$ cat src/rtl/b_reg_wr_arb.sv
// Write-port arbiter for the single-write-port register file.
// Writeback always wins; queued MDU results come next, and debug writes take the port only when both are quiet.
module b_reg_wr_arb #(
    parameter int DATA_W       = 32,
    parameter int ADDR_W       = 5,
    parameter int FIFO_DEPTH   = 2,
    parameter int STARVE_LIMIT = 4,
    parameter int CNT_W        = 3
) (
    input  logic              i_sys_clock,
    input  logic              i_sys_reset_n,
    input  logic              i_b_rwa_wb_regwr,
    input  logic [ADDR_W-1:0] i_b_rwa_wb_addr,
    input  logic [DATA_W-1:0] i_b_rwa_wb_data,
    input  logic              i_b_rwa_mdu_valid,
    output logic              o_b_rwa_mdu_ready,
    input  logic [ADDR_W-1:0] i_b_rwa_mdu_addr,
    input  logic [DATA_W-1:0] i_b_rwa_mdu_data,
    input  logic              i_b_rwa_dbg_valid,
    output logic              o_b_rwa_dbg_ready,
    input  logic [ADDR_W-1:0] i_b_rwa_dbg_addr,
    input  logic [DATA_W-1:0] i_b_rwa_dbg_data,
    output logic              o_b_rwa_regwr,
    output logic [ADDR_W-1:0] o_b_rwa_wr_addr,
    output logic [DATA_W-1:0] o_b_rwa_wr_data,
    output logic [31:0]       o_b_rwa_pend_mask,
    output logic              o_b_rwa_stall_req
);

    localparam int PTR_W = (FIFO_DEPTH > 1) ? $clog2(FIFO_DEPTH) : 1;
    localparam int OCC_W = $clog2(FIFO_DEPTH + 1);

    logic [ADDR_W-1:0]     fifo_addr [FIFO_DEPTH];
    logic [DATA_W-1:0]     fifo_data [FIFO_DEPTH];
    logic [FIFO_DEPTH-1:0] slot_valid;
    logic [PTR_W-1:0]      rd_ptr;
    logic [PTR_W-1:0]      wr_ptr;
    logic [OCC_W-1:0]      occupancy;
    logic [CNT_W-1:0]      starve_cnt;
    logic [CNT_W-1:0]      starve_cnt_next;
    logic                  stall_q;
    logic [31:0]           pend;

    logic wb_active;
    logic fifo_empty;
    logic fifo_full;
    logic push;
    logic pop;

    assign wb_active  = i_b_rwa_wb_regwr && (i_b_rwa_wb_addr != '0);
    assign fifo_empty = (occupancy == '0);
    assign fifo_full  = (occupancy == OCC_W'(FIFO_DEPTH));
    // Results for r0 complete the handshake but are never queued.
    assign push = i_sys_reset_n && i_b_rwa_mdu_valid && !fifo_full && (i_b_rwa_mdu_addr != '0);
    assign pop  = i_sys_reset_n && !wb_active && !fifo_empty;

    always_comb begin
        starve_cnt_next = starve_cnt;
        if (pop || fifo_empty) begin
            starve_cnt_next = '0;
        end else if (wb_active && (starve_cnt != CNT_W'(STARVE_LIMIT))) begin
            starve_cnt_next = starve_cnt + 1'b1;
        end
    end

    always_ff @(posedge i_sys_clock) begin
        if (!i_sys_reset_n) begin
            rd_ptr     <= '0;
            wr_ptr     <= '0;
            occupancy  <= '0;
            slot_valid <= '0;
            starve_cnt <= '0;
            stall_q    <= 1'b0;
        end else begin
            if (pop) begin
                rd_ptr             <= rd_ptr + 1'b1;
                slot_valid[rd_ptr] <= 1'b0;
            end
            if (push) begin
                wr_ptr             <= wr_ptr + 1'b1;
                slot_valid[wr_ptr] <= 1'b1;
            end
            case ({push, pop})
                2'b10:   occupancy <= occupancy + 1'b1;
                2'b01:   occupancy <= occupancy - 1'b1;
                default: occupancy <= occupancy;
            endcase
            starve_cnt <= starve_cnt_next;
            if (pop) begin
                stall_q <= 1'b0;
            end else if (starve_cnt_next == CNT_W'(STARVE_LIMIT)) begin
                stall_q <= 1'b1;
            end
        end
    end

    always_ff @(posedge i_sys_clock) begin
        if (push) begin
            fifo_addr[wr_ptr] <= i_b_rwa_mdu_addr;
            fifo_data[wr_ptr] <= i_b_rwa_mdu_data;
        end
    end

    always_comb begin
        pend = '0;
        for (int i = 0; i < FIFO_DEPTH; i++) begin
            if (slot_valid[i]) begin
                pend[fifo_addr[i]] = 1'b1;
            end
        end
        pend[0] = 1'b0;
    end

    // Every output is held at zero while reset is asserted.
    always_comb begin
        o_b_rwa_mdu_ready = 1'b0;
        o_b_rwa_dbg_ready = 1'b0;
        o_b_rwa_regwr     = 1'b0;
        o_b_rwa_wr_addr   = '0;
        o_b_rwa_wr_data   = '0;
        o_b_rwa_pend_mask = '0;
        o_b_rwa_stall_req = 1'b0;
        if (i_sys_reset_n) begin
            o_b_rwa_mdu_ready = !fifo_full;
            o_b_rwa_pend_mask = pend;
            o_b_rwa_stall_req = stall_q;
            if (wb_active) begin
                o_b_rwa_regwr   = 1'b1;
                o_b_rwa_wr_addr = i_b_rwa_wb_addr;
                o_b_rwa_wr_data = i_b_rwa_wb_data;
            end else if (!fifo_empty) begin
                o_b_rwa_regwr   = 1'b1;
                o_b_rwa_wr_addr = fifo_addr[rd_ptr];
                o_b_rwa_wr_data = fifo_data[rd_ptr];
            end else if (i_b_rwa_dbg_valid) begin
                o_b_rwa_dbg_ready = 1'b1;
                o_b_rwa_regwr     = (i_b_rwa_dbg_addr != '0);
                o_b_rwa_wr_addr   = i_b_rwa_dbg_addr;
                o_b_rwa_wr_data   = i_b_rwa_dbg_data;
            end
        end
    end

endmodule

$ cat config.mk
export PLATFORM = ihp-sg13g2
export DESIGN_NAME = b_reg_wr_arb
export DESIGN_NICKNAME = d
export VERILOG_FILES = /design/src/rtl/b_reg_wr_arb.sv
export SDC_FILE = /design/constraint.sdc
export NUM_CORES = 1
export LEC_CHECK = 0
export ABC_CLOCK_PERIOD_IN_PS = 1400
export BUFFER_PORTS_ARGS = -buffer_cell sg13g2_buf_2
export CAP_MARGIN = 20
export CORE_ASPECT_RATIO = 1.75
export CORE_MARGIN = 24
export CORE_UTILIZATION = 54
export CTS_BUF_LIST = sg13g2_buf_4 sg13g2_buf_8
export CTS_CLUSTER_DIAMETER = 50
export DETAILED_ROUTE_END_ITERATION = 16
export HOLD_SLACK_MARGIN = 0.05
export PLACE_DENSITY = 0.84
export SYNTH_ARGS = -nofsm -noshare
export SYNTH_HDL_FRONTEND = slang
export SYNTH_SLANG_ARGS = --single-unit
$ cat constraint.sdc
create_clock -name i_sys_clock -period 1.4 [get_ports i_sys_clock]
set_input_delay 0.28 -clock i_sys_clock [delete_from_list [all_inputs] [get_ports i_sys_clock]]
set_output_delay 0.28 -clock i_sys_clock [all_outputs]
set_load 0.02 [all_outputs]
==> impl_metrics.yaml, run 1 <==
power_and_ir_drop:
  power_frac_clock_pct: 19.3
  p_leak_nw: 343.0
  ir_worst_vdd_uv: 4752
  p_seq_share_pct: 55.0
  p_sw_w: 0.001905
  power_density_mw_per_mm2: 547.6
  power_frac_comb_pct: 25.7
  switching_share_pct: 23.74
  power.total_w: 0.008025
  p_int_w: 0.006120
place:
  io_buffers: 187
  dp_hpwl_microns: 22570
  pre_cts_slack_ns: -0.1593
  place_area_sq_mm: 0.01252
  place_congestion: 0.6250
critical_path:
  required_ns: 1.12
  crit_fanout: 8
  worstSetupStartpointType: "primary input"
  crit_arrival_ns: 1.25
  crit_type: "primary input to output port"
  path_cells: "buf_16 > nor3_2 > a21oi_2 > buf_8 > buf_4 > buf_1 > a21oi_1 > nor2_1 > buf_2"
  r2r_cells: 9
  crit_slowest_cell: "a21oi_2"
  crit_family: "buffers and inverters"
  endpoint_kind: "output port"
  crit_path_max_incr_delay_ns: 0.15
  cp.depth: 9
  path_buf_inv: 5
route:
  via_per_inst: 6.563
  drtAntennaViolNets: 0
  drt-pass1-iter-count: 5
  drc: 0
  drtIter0Drc: 468
  vias: 6340
  wl_microns: 32760
  routedWlPerCell_microns: 33.92
timing:
  tightest_slew_ns: 0.2363
  timing.fmax_mhz: 653.2
  maxSlewViolCount: 0
  holdWs_ns: 0.2489
  fanout_violations: 1
  fin_crit_sh_pct: 109.4
  rsz0062_at_grt: "true"
  slew_headroom_pct: 90.58
  layout_setup_ws_ns: -0.1310
  min_period_ns: 1.531
  setup_viol: 51
  hold_viol_final: 0
  clock_skew_ns: 0.004451
run_status:
  failed_checks: "fanout limit, setup timing"
  outcome: "finished with violations"
clock_tree:
  h-tree-depth: 4
  clock-sinks: 85
  cts_tree: "done"
  postCtsHoldBufs: 0
  clk_pin_slew_ns: 0.03
  ctsLongestPathBuffers: 2
  clock_latency_ns: 0.23
  cts_root_buffer: "buf_8"
  cts_made_buffers: 17
logic_synthesis:
  synth_top_flop_cell: "dfrbpq_1"
  syn_area_sq_mm: 0.009856
  yosys.area_share.simple_pct: 17.33
  synth_seq_cells: 85
  synth_comb_area_leader: "multiplexers"
  yosys_warnings: 1
  synthMuxAreaShare_pct: 20.44
  synthCells: 598
  synth.distinct_cells: 31
  synth_compound_area_share_pct: 12.01
  syn_area_per_cell_sq_um: 16.48
  synth-xor-area-share_pct: 0.4419
  yosysSeqAreaShare_pct: 42.25
grt:
  grt_max_degree: 17
  grt_first_pass_wirelength_microns: 41080
  antenna_found_initial: 0
  gr-total-overflow: 0
  grt_pass1_vias: 5645
  gr-usage-all-layers_pct: 10.96
cells_and_area:
  final_cell_mix: "buf_2 (197), mux2_1 (100), tiehi (85), nor2_1 (83), dfrbpq_1 (71)"
  final_nets: 1073
  syn2layout_area_growth_pct: 48.71
  stdcell_area_sq_mm: 0.01466
  diodes: 0
  layout_commonest_cell: "buf_2"
  post_route_cells_drive_above_1_share_pct: 43.79
floorplanning:
  row_count: 46
  die_w_microns: 150.1
  core_sq_mm: 0.01769
  die_h_microns: 226.7
  die-area_sq_mm: 0.03404
  pin_count: 189
  taps: 0
  initial_core_util_pct: 55.70
flow_run:
  cap_violations: 0
worst_hold_path:
  hold_class: "primary input to register"
  whs_path_depth: 2
cells in the mapped netlist (all sizes together) (3+ instances only):
library cell  number  area [sq um]
dfrbpq            85          4164
nor2             117         852.8
buf               57         673.1
and3               6         76.20
nand2b             3         32.66
nor2b              5         45.36
and2               7         63.50
o21ai              9         81.65
inv               10         54.43
nor3              51         477.2
mux2             110          2014
a22oi             31         336.3
a21oi             83         753.0
nand2             12         94.35
per-stage QoR:
step / instances / util (%) / setup TNS [ns]
5_1_grt: 966 / 82.83 / -7.604
2_1_floorplan: 682 / - / 0
3_5_place_dp: 903 / 70.77 / -5.913
4_1_cts: 941 / 75.91 / -1.750
3_3_place_gp: 903 / 70.77 / -3.059
6_report: 966 / 82.83 / -3.217
what timing repair did:
item / in CTS / in global routing
resized for setup: 61 / 144
setup endpoints to repair: 59 / 88
pin swaps: 8 / 45
setup buffers: 10 / 25
kinds of logic (layout without fill, tap and decap cells):
kind of cell,count (synthesis),in the layout
and+or+nand+nor,207,207
xor gates and xnor gates,3,3
buffers and inverters,67,351
muxes,110,110
other,2,86
DFF,85,85
AOI/OAI and AO/OA,124,124
final cells by class:
class / count / area (sq um)
Multi-Input combinational cell: 444 / 5585
Sequential cell: 85 / 4189
Timing Repair Buffer: 313 / 3736
Fill cell: 576 / 3037
Tie cell: 86 / 624.2
Clock buffer: 17 / 401.0
Inverter: 10 / 61.69
Clock inverter: 11 / 59.88
path summary, 6_finish.rpt:
| check | startpoint | end | slack (ns) |
|---|---|---|---|
| worst max register to register | occupancy[0]$_SDFFE_PN0P_ | fifo_data[1][17]$_DFFE_PP_ | 0.13 |
| worst min register to register | stall_q$_SDFFE_PP0P_ | stall_q$_SDFFE_PP0P_ | 0.32 |
| worst max-delay path | i_b_rwa_wb_addr[1] | o_b_rwa_wr_data[25] | -0.13 |
| worst min-delay path | i_b_rwa_mdu_data[20] | fifo_data[0][20]$_DFFE_PP_ | 0.25 |
state kept, by name (all words and copies together), names as in the netlist, named ones only:
name and cells:
rd_ptr 1, wr_ptr 1, fifo_data 64, stall_q 1
occupancy 2, fifo_addr 10, slot_valid 2, starve_cnt 3
power by group through the flow:
stage          clock, W  sequential, W  combinational, W
4_1_cts         0.00156        0.00439           0.00163
3_5_place_dp          0        0.00440           0.00151
6_report        0.00155        0.00442           0.00206
3_3_place_gp          0        0.00436           0.00146
5_1_grt         0.00164        0.00447           0.00218
2_1_floorplan         0        0.00425           0.00112
layer usage:
metal | wire length (microns) | global-route usage [%] | vias to the layer above
Metal5 | 46 | 0 | -
Metal2 | 16970 | 28.88 | 3032
Metal3 | 12500 | 15.59 | 491
Metal1 | - | - | 2809
Metal4 | 3250 | 0.8368 | 8
No activity file was read; power rests on OpenSTA's default activity.
==> inputs of run 2 (changes only) <==
ABC_CLOCK_PERIOD_IN_PS = 1600   (was 1400)
CORE_UTILIZATION = 53   (was 54)
CTS_BUF_LIST = default   (was sg13g2_buf_4 sg13g2_buf_8)
PLACE_DENSITY = 0.82   (was 0.84)
clock period = 1.6 ns   (was 1.4 ns; I/O delays follow)
==> impl_metrics.yaml, run 2 (synthesis gave the netlist of run 1 again) <==
run_status:
  outcome: "finished with violations"
  failed_checks: "fanout limit"
floorplanning:
  die_h_microns: 228.4
  die-area_sq_mm: 0.03451
  row_count: 47
  taps: 0
  pin_count: 189
  die_w_microns: 151.1
  core_sq_mm: 0.01825
  initial_core_util_pct: 54.01
critical_path:
  required_ns: 1.28
  crit_arrival_ns: 1.27
  critPathMostFrequentCell: "buf_2"
  rrSetupSlack_ns: 0.28
  path_cells: "buf_8 > buf_2 > mux2_1 > nor2_2 > nor3_2 > a21oi_1 > nor2_1 > buf_2"
  worstSetupStartpointType: "register"
  crit_family: "buffers and inverters"
  endpoint_kind: "output port"
  crit_fanout: 8
  crit_type: "register to output port"
  crit_path_max_incr_delay_ns: 0.22
  path_buf_inv: 3
  crit_slowest_cell: "dfrbpq_2"
route:
  drc: 0
  drtIter0Drc: 337
  wl_microns: 27820
  via_per_inst: 6.026
  drt-pass1-iter-count: 4
  routedWlPerCell_microns: 30.11
  vias: 5568
  drtAntennaViolNets: 0
timing:
  setup_viol: 0
  slew_headroom_pct: 90.23
  clock_skew_ns: 0.007537
  hold_viol_final: 0
  tightest_slew_ns: 0.2450
  timing.fmax_mhz: 628.1
  fanout_violations: 1
  holdWs_ns: 0.2112
  maxSlewViolCount: 0
  fin_crit_sh_pct: 99.51
  rsz0062_at_grt: "true"
  layout_setup_ws_ns: 0.007885
  min_period_ns: 1.592
place:
  place_congestion: 0.6143
  io_buffers: 187
  pre_cts_slack_ns: -0.08377
  dp_hpwl_microns: 22260
grt:
  grt_first_pass_wirelength_microns: 39600
  grt_pass1_vias: 5489
  gr-total-overflow: 0
  gr-usage-all-layers_pct: 10.39
  grt_max_degree: 17
  antenna_found_initial: 0
clock_tree:
  clock_latency_ns: 0.30
  postCtsHoldBufs: 0
  h-tree-depth: 4
  cts_tree: "done"
  clock-sinks: 85
  clk_pin_slew_ns: 0.03
  cts_root_buffer: "buf_8"
  ctsLongestPathBuffers: 2
  cts_made_buffers: 17
cells_and_area:
  regMostFlops: "fifo_data"
  final_nets: 1031
  final_cell_mix: "buf_2 (203), mux2_1 (100), nor2_1 (93), tiehi (85), dfrbpq_1 (81)"
  layout_commonest_cell: "buf_2"
  utilization_pct: 75.01
  top_regs: "fifo_data x64, fifo_addr x10, starve_cnt x3"
  post_route_cells_drive_above_1_share_pct: 36.26
  syn2layout_area_growth_pct: 38.88
  diodes: 0
  largest_register_ffs: 64
power_and_ir_drop:
  p_leak_nw: 400.8
  power_density_mw_per_mm2: 550.6
  power.total_w: 0.007536
  ir_worst_vdd_uv: 6856
worst_hold_path:
  hold_class: "primary input to register"
flow_run:
  cap_violations: 0
run 2: cell count changes in the layout (fill, tap and decap cells not counted), sizes merged:
cell,change
buf,-42
run 2: repair_timing:
item,CTS,global route
pin swaps,1,4
endpoints found under the setup margin,43,59
setup buffers,3,8
endpoints found under the hold margin,0,0
resized for setup,29,90
run 2: tightest hold or removal path, stage by stage:
cell and delay, ns:
buf_2 0.07, nand2_1 0.04, o21ai_1 0.04
run 2: routing by layer:
metal   track usage [%]  share of wire (%)  vias up  wire length [microns]
Metal1                -                  -     2722                      -
Metal2            26.57                 52     2558                  14500
Metal3            15.46                 42      282                  11570
Metal4           0.7534                6.2        6                   1719
Metal5                0              0.086        -                     24
run 2: path summary, 6_finish.rpt:
path / startpoint / endpoint / cells past startpoint
max reg2reg: occupancy[0]$_SDFFE_PN0P_ / fifo_data[1][20]$_DFFE_PP_ / 7
min reg2reg: stall_q$_SDFFE_PP0P_ / stall_q$_SDFFE_PP0P_ / 2
max: register / o_b_rwa_wr_data[31] / 8
min: i_b_rwa_mdu_addr[3] / fifo_addr[0][3]$_DFFE_PP_ / 3
run 2: power breakdown:
group          total, W  internal, W  switching, W
Sequential      0.00384      0.00358      0.000255
Clock           0.00220      0.00152      0.000682
Combinational   0.00150     0.000802      0.000698
Total           0.00754      0.00590       0.00164
run 2: cell type report:
cell class                      instances  area (sq um)
Tie cell                               86         624.2
Inverter                               10         56.25
Fill cell                             768          4561
Multi-Input combinational cell        444          5305
Timing Repair Buffer                  271          2722
Sequential cell                        85          4171
Clock inverter                         11         59.88
Clock buffer                           17         749.3
run 2: through the flow:
stage	instances	area, sq um	setup TNS [ns]
after floorplan	682	10470	0
after global placement	884	12100	-0.005174
after detailed placement	885	12110	-0.9454
after CTS	916	13050	0
after global routing	924	13690	-0.7552
final	924	13690	0
==> inputs of run 3 (changes only) <==
ABC_CLOCK_PERIOD_IN_PS = 2029   (was 1600)
CORE_UTILIZATION = 57   (was 53)
PLACE_DENSITY = 0.88   (was 0.82)
clock period = 2.03 ns   (was 1.6 ns; I/O delays follow)
==> impl_metrics.yaml, run 3 (synthesis gave the netlist of run 1 again) <==
floorplanning:
  die-area_sq_mm: 0.03272
  initial_core_util_pct: 58.31
  die_w_microns: 147.4
  die_h_microns: 222.0
  core_sq_mm: 0.01690
  taps: 0
  row_count: 45
  pin_count: 189
grt:
  grt_first_pass_wirelength_microns: 40760
  gr-total-overflow: 0
  antenna_found_initial: 0
  grt_max_degree: 17
  gr-usage-all-layers_pct: 11.36
  grt_pass1_vias: 5480
route:
  routedWlPerCell_microns: 30.12
  drc: 0
  drtIter0Drc: 408
  drt-pass1-iter-count: 6
  drtAntennaViolNets: 0
  via_per_inst: 6.210
  metal3_length_microns: 11210
  wl_microns: 27200
  wl_metal2_microns: 13740
  metal4_length_microns: 2239
  vias: 5608
cells_and_area:
  syn2layout_area_growth_pct: 29.92
  final_nets: 1010
  utilization_pct: 75.76
  top_regs: "fifo_data x64, fifo_addr x10, starve_cnt x3"
  regMostFlops: "fifo_data"
  diodes: 0
  largest_register_ffs: 64
  layout_commonest_cell: "buf_2"
  final_cell_mix: "buf_2 (196), nor2_1 (116), mux2_1 (100), tiehi (85), dfrbpq_1 (84)"
  stdcell_area_sq_mm: 0.01280
  post_route_cells_drive_above_1_share_pct: 25.91
timing:
  setup_viol: 0
  fin_crit_sh_pct: 94.40
  layout_setup_ws_ns: 0.1137
  holdWs_ns: 0.3005
  hold_viol_final: 0
  timing.fmax_mhz: 521.8
  setup_tns_ns: 0
  slew_headroom_pct: 80.32
  fanout_violations: 1
  maxSlewViolCount: 0
  min_period_ns: 1.916
  tightest_slew_ns: 0.4933
  clock_skew_ns: 0.005562
clock_tree:
  clk_pin_slew_ns: 0.03
  clock_latency_ns: 0.30
  cts_setup_buffers: 0
  cts_made_buffers: 17
  h-tree-depth: 4
  clock-sinks: 85
  postCtsHoldBufs: 0
  ctsLongestPathBuffers: 2
  cts_root_buffer: "buf_8"
  cts_tree: "done"
critical_path:
  endpoint_kind: "output port"
  rrSetupSlack_ns: 0.58
  crit_type: "register to output port"
  worstSetupStartpointType: "register"
  required_ns: 1.62
  crit_fanout: 8
  crit_arrival_ns: 1.51
run_status:
  failed_checks: "fanout limit"
  outcome: "finished with violations"
worst_hold_path:
  hold_class: "register to register"
place:
  pre_cts_slack_ns: 0.07457
  place_area_sq_mm: 0.01197
  dp_hpwl_microns: 22170
  io_buffers: 187
  place_congestion: 0.6558
power_and_ir_drop:
  p_leak_nw: 361.6
  power_density_mw_per_mm2: 452.3
  ir_worst_vdd_uv: 5674
flow_run:
  cap_violations: 0
## run 3: report_power, final
part | switching [W] | total [W] | internal (W)
combinational | 0.000492 | 0.00102 | 0.000530
clock | 0.000551 | 0.00175 | 0.00119
sequential | 0.000201 | 0.00302 | 0.00282
total | 0.00124 | 0.00579 | 0.00455
## run 3: path summary, 6_finish.rpt
kind,from,endpoint,cells past startpoint
hold / removal,stall_q$_SDFFE_PP0P_,stall_q$_SDFFE_PP0P_,2
hold reg to reg,stall_q$_SDFFE_PP0P_,stall_q$_SDFFE_PP0P_,2
setup / recovery,occupancy[1]$_SDFFE_PN0P_,o_b_rwa_wr_data[1],8
setup reg to reg,occupancy[0]$_SDFFE_PN0P_,fifo_data[0][14]$_DFFE_PP_,6
## run 3: worst max-delay path: stages (launching register included)
cell and delay, ns:
dfrbpq_1 0.23, nor2_1 0.17, buf_2 0.18, buf_2 0.15, nor2_1 0.06, nor3_1 0.17, a21oi_1 0.08, nor2_1 0.07
buf_2 0.11
## run 3: cell type report
type,instances,area (sq um)
multi-input cells,444,4964
flip-flops and latches,85,4166
fillers,681,4097
repair buffers,250,2186
clock buffers,17,749.3
tie cells,86,624.2
clock inverters,11,59.88
inverters,10,54.43
## run 3: per-layer routing
metal   track usage, %  up-vias  part of all wire (%)
Metal2           30.51     2602                    51
Metal4           1.135        6                   8.2
Metal3           15.73      325                    41
Metal1               -     2675                     -
Metal5               0        -                 0.037
## run 3: repair_timing
item | CTS | global route
gates resized for setup | 0 | 7
setup endpoints to repair | 0 | 25
hold endpoints to repair | 0 | 0
## run 3: per-stage QoR
| stage | power (W) | instances |
|---|---|---|
| 6_report | 0.005791 | 903 |
| 5_1_grt | 0.005995 | 903 |
| 2_1_floorplan | 0.003701 | 682 |
| 3_3_place_gp | 0.003948 | 875 |
| 3_5_place_dp | 0.004018 | 875 |
| 4_1_cts | 0.005785 | 903 |
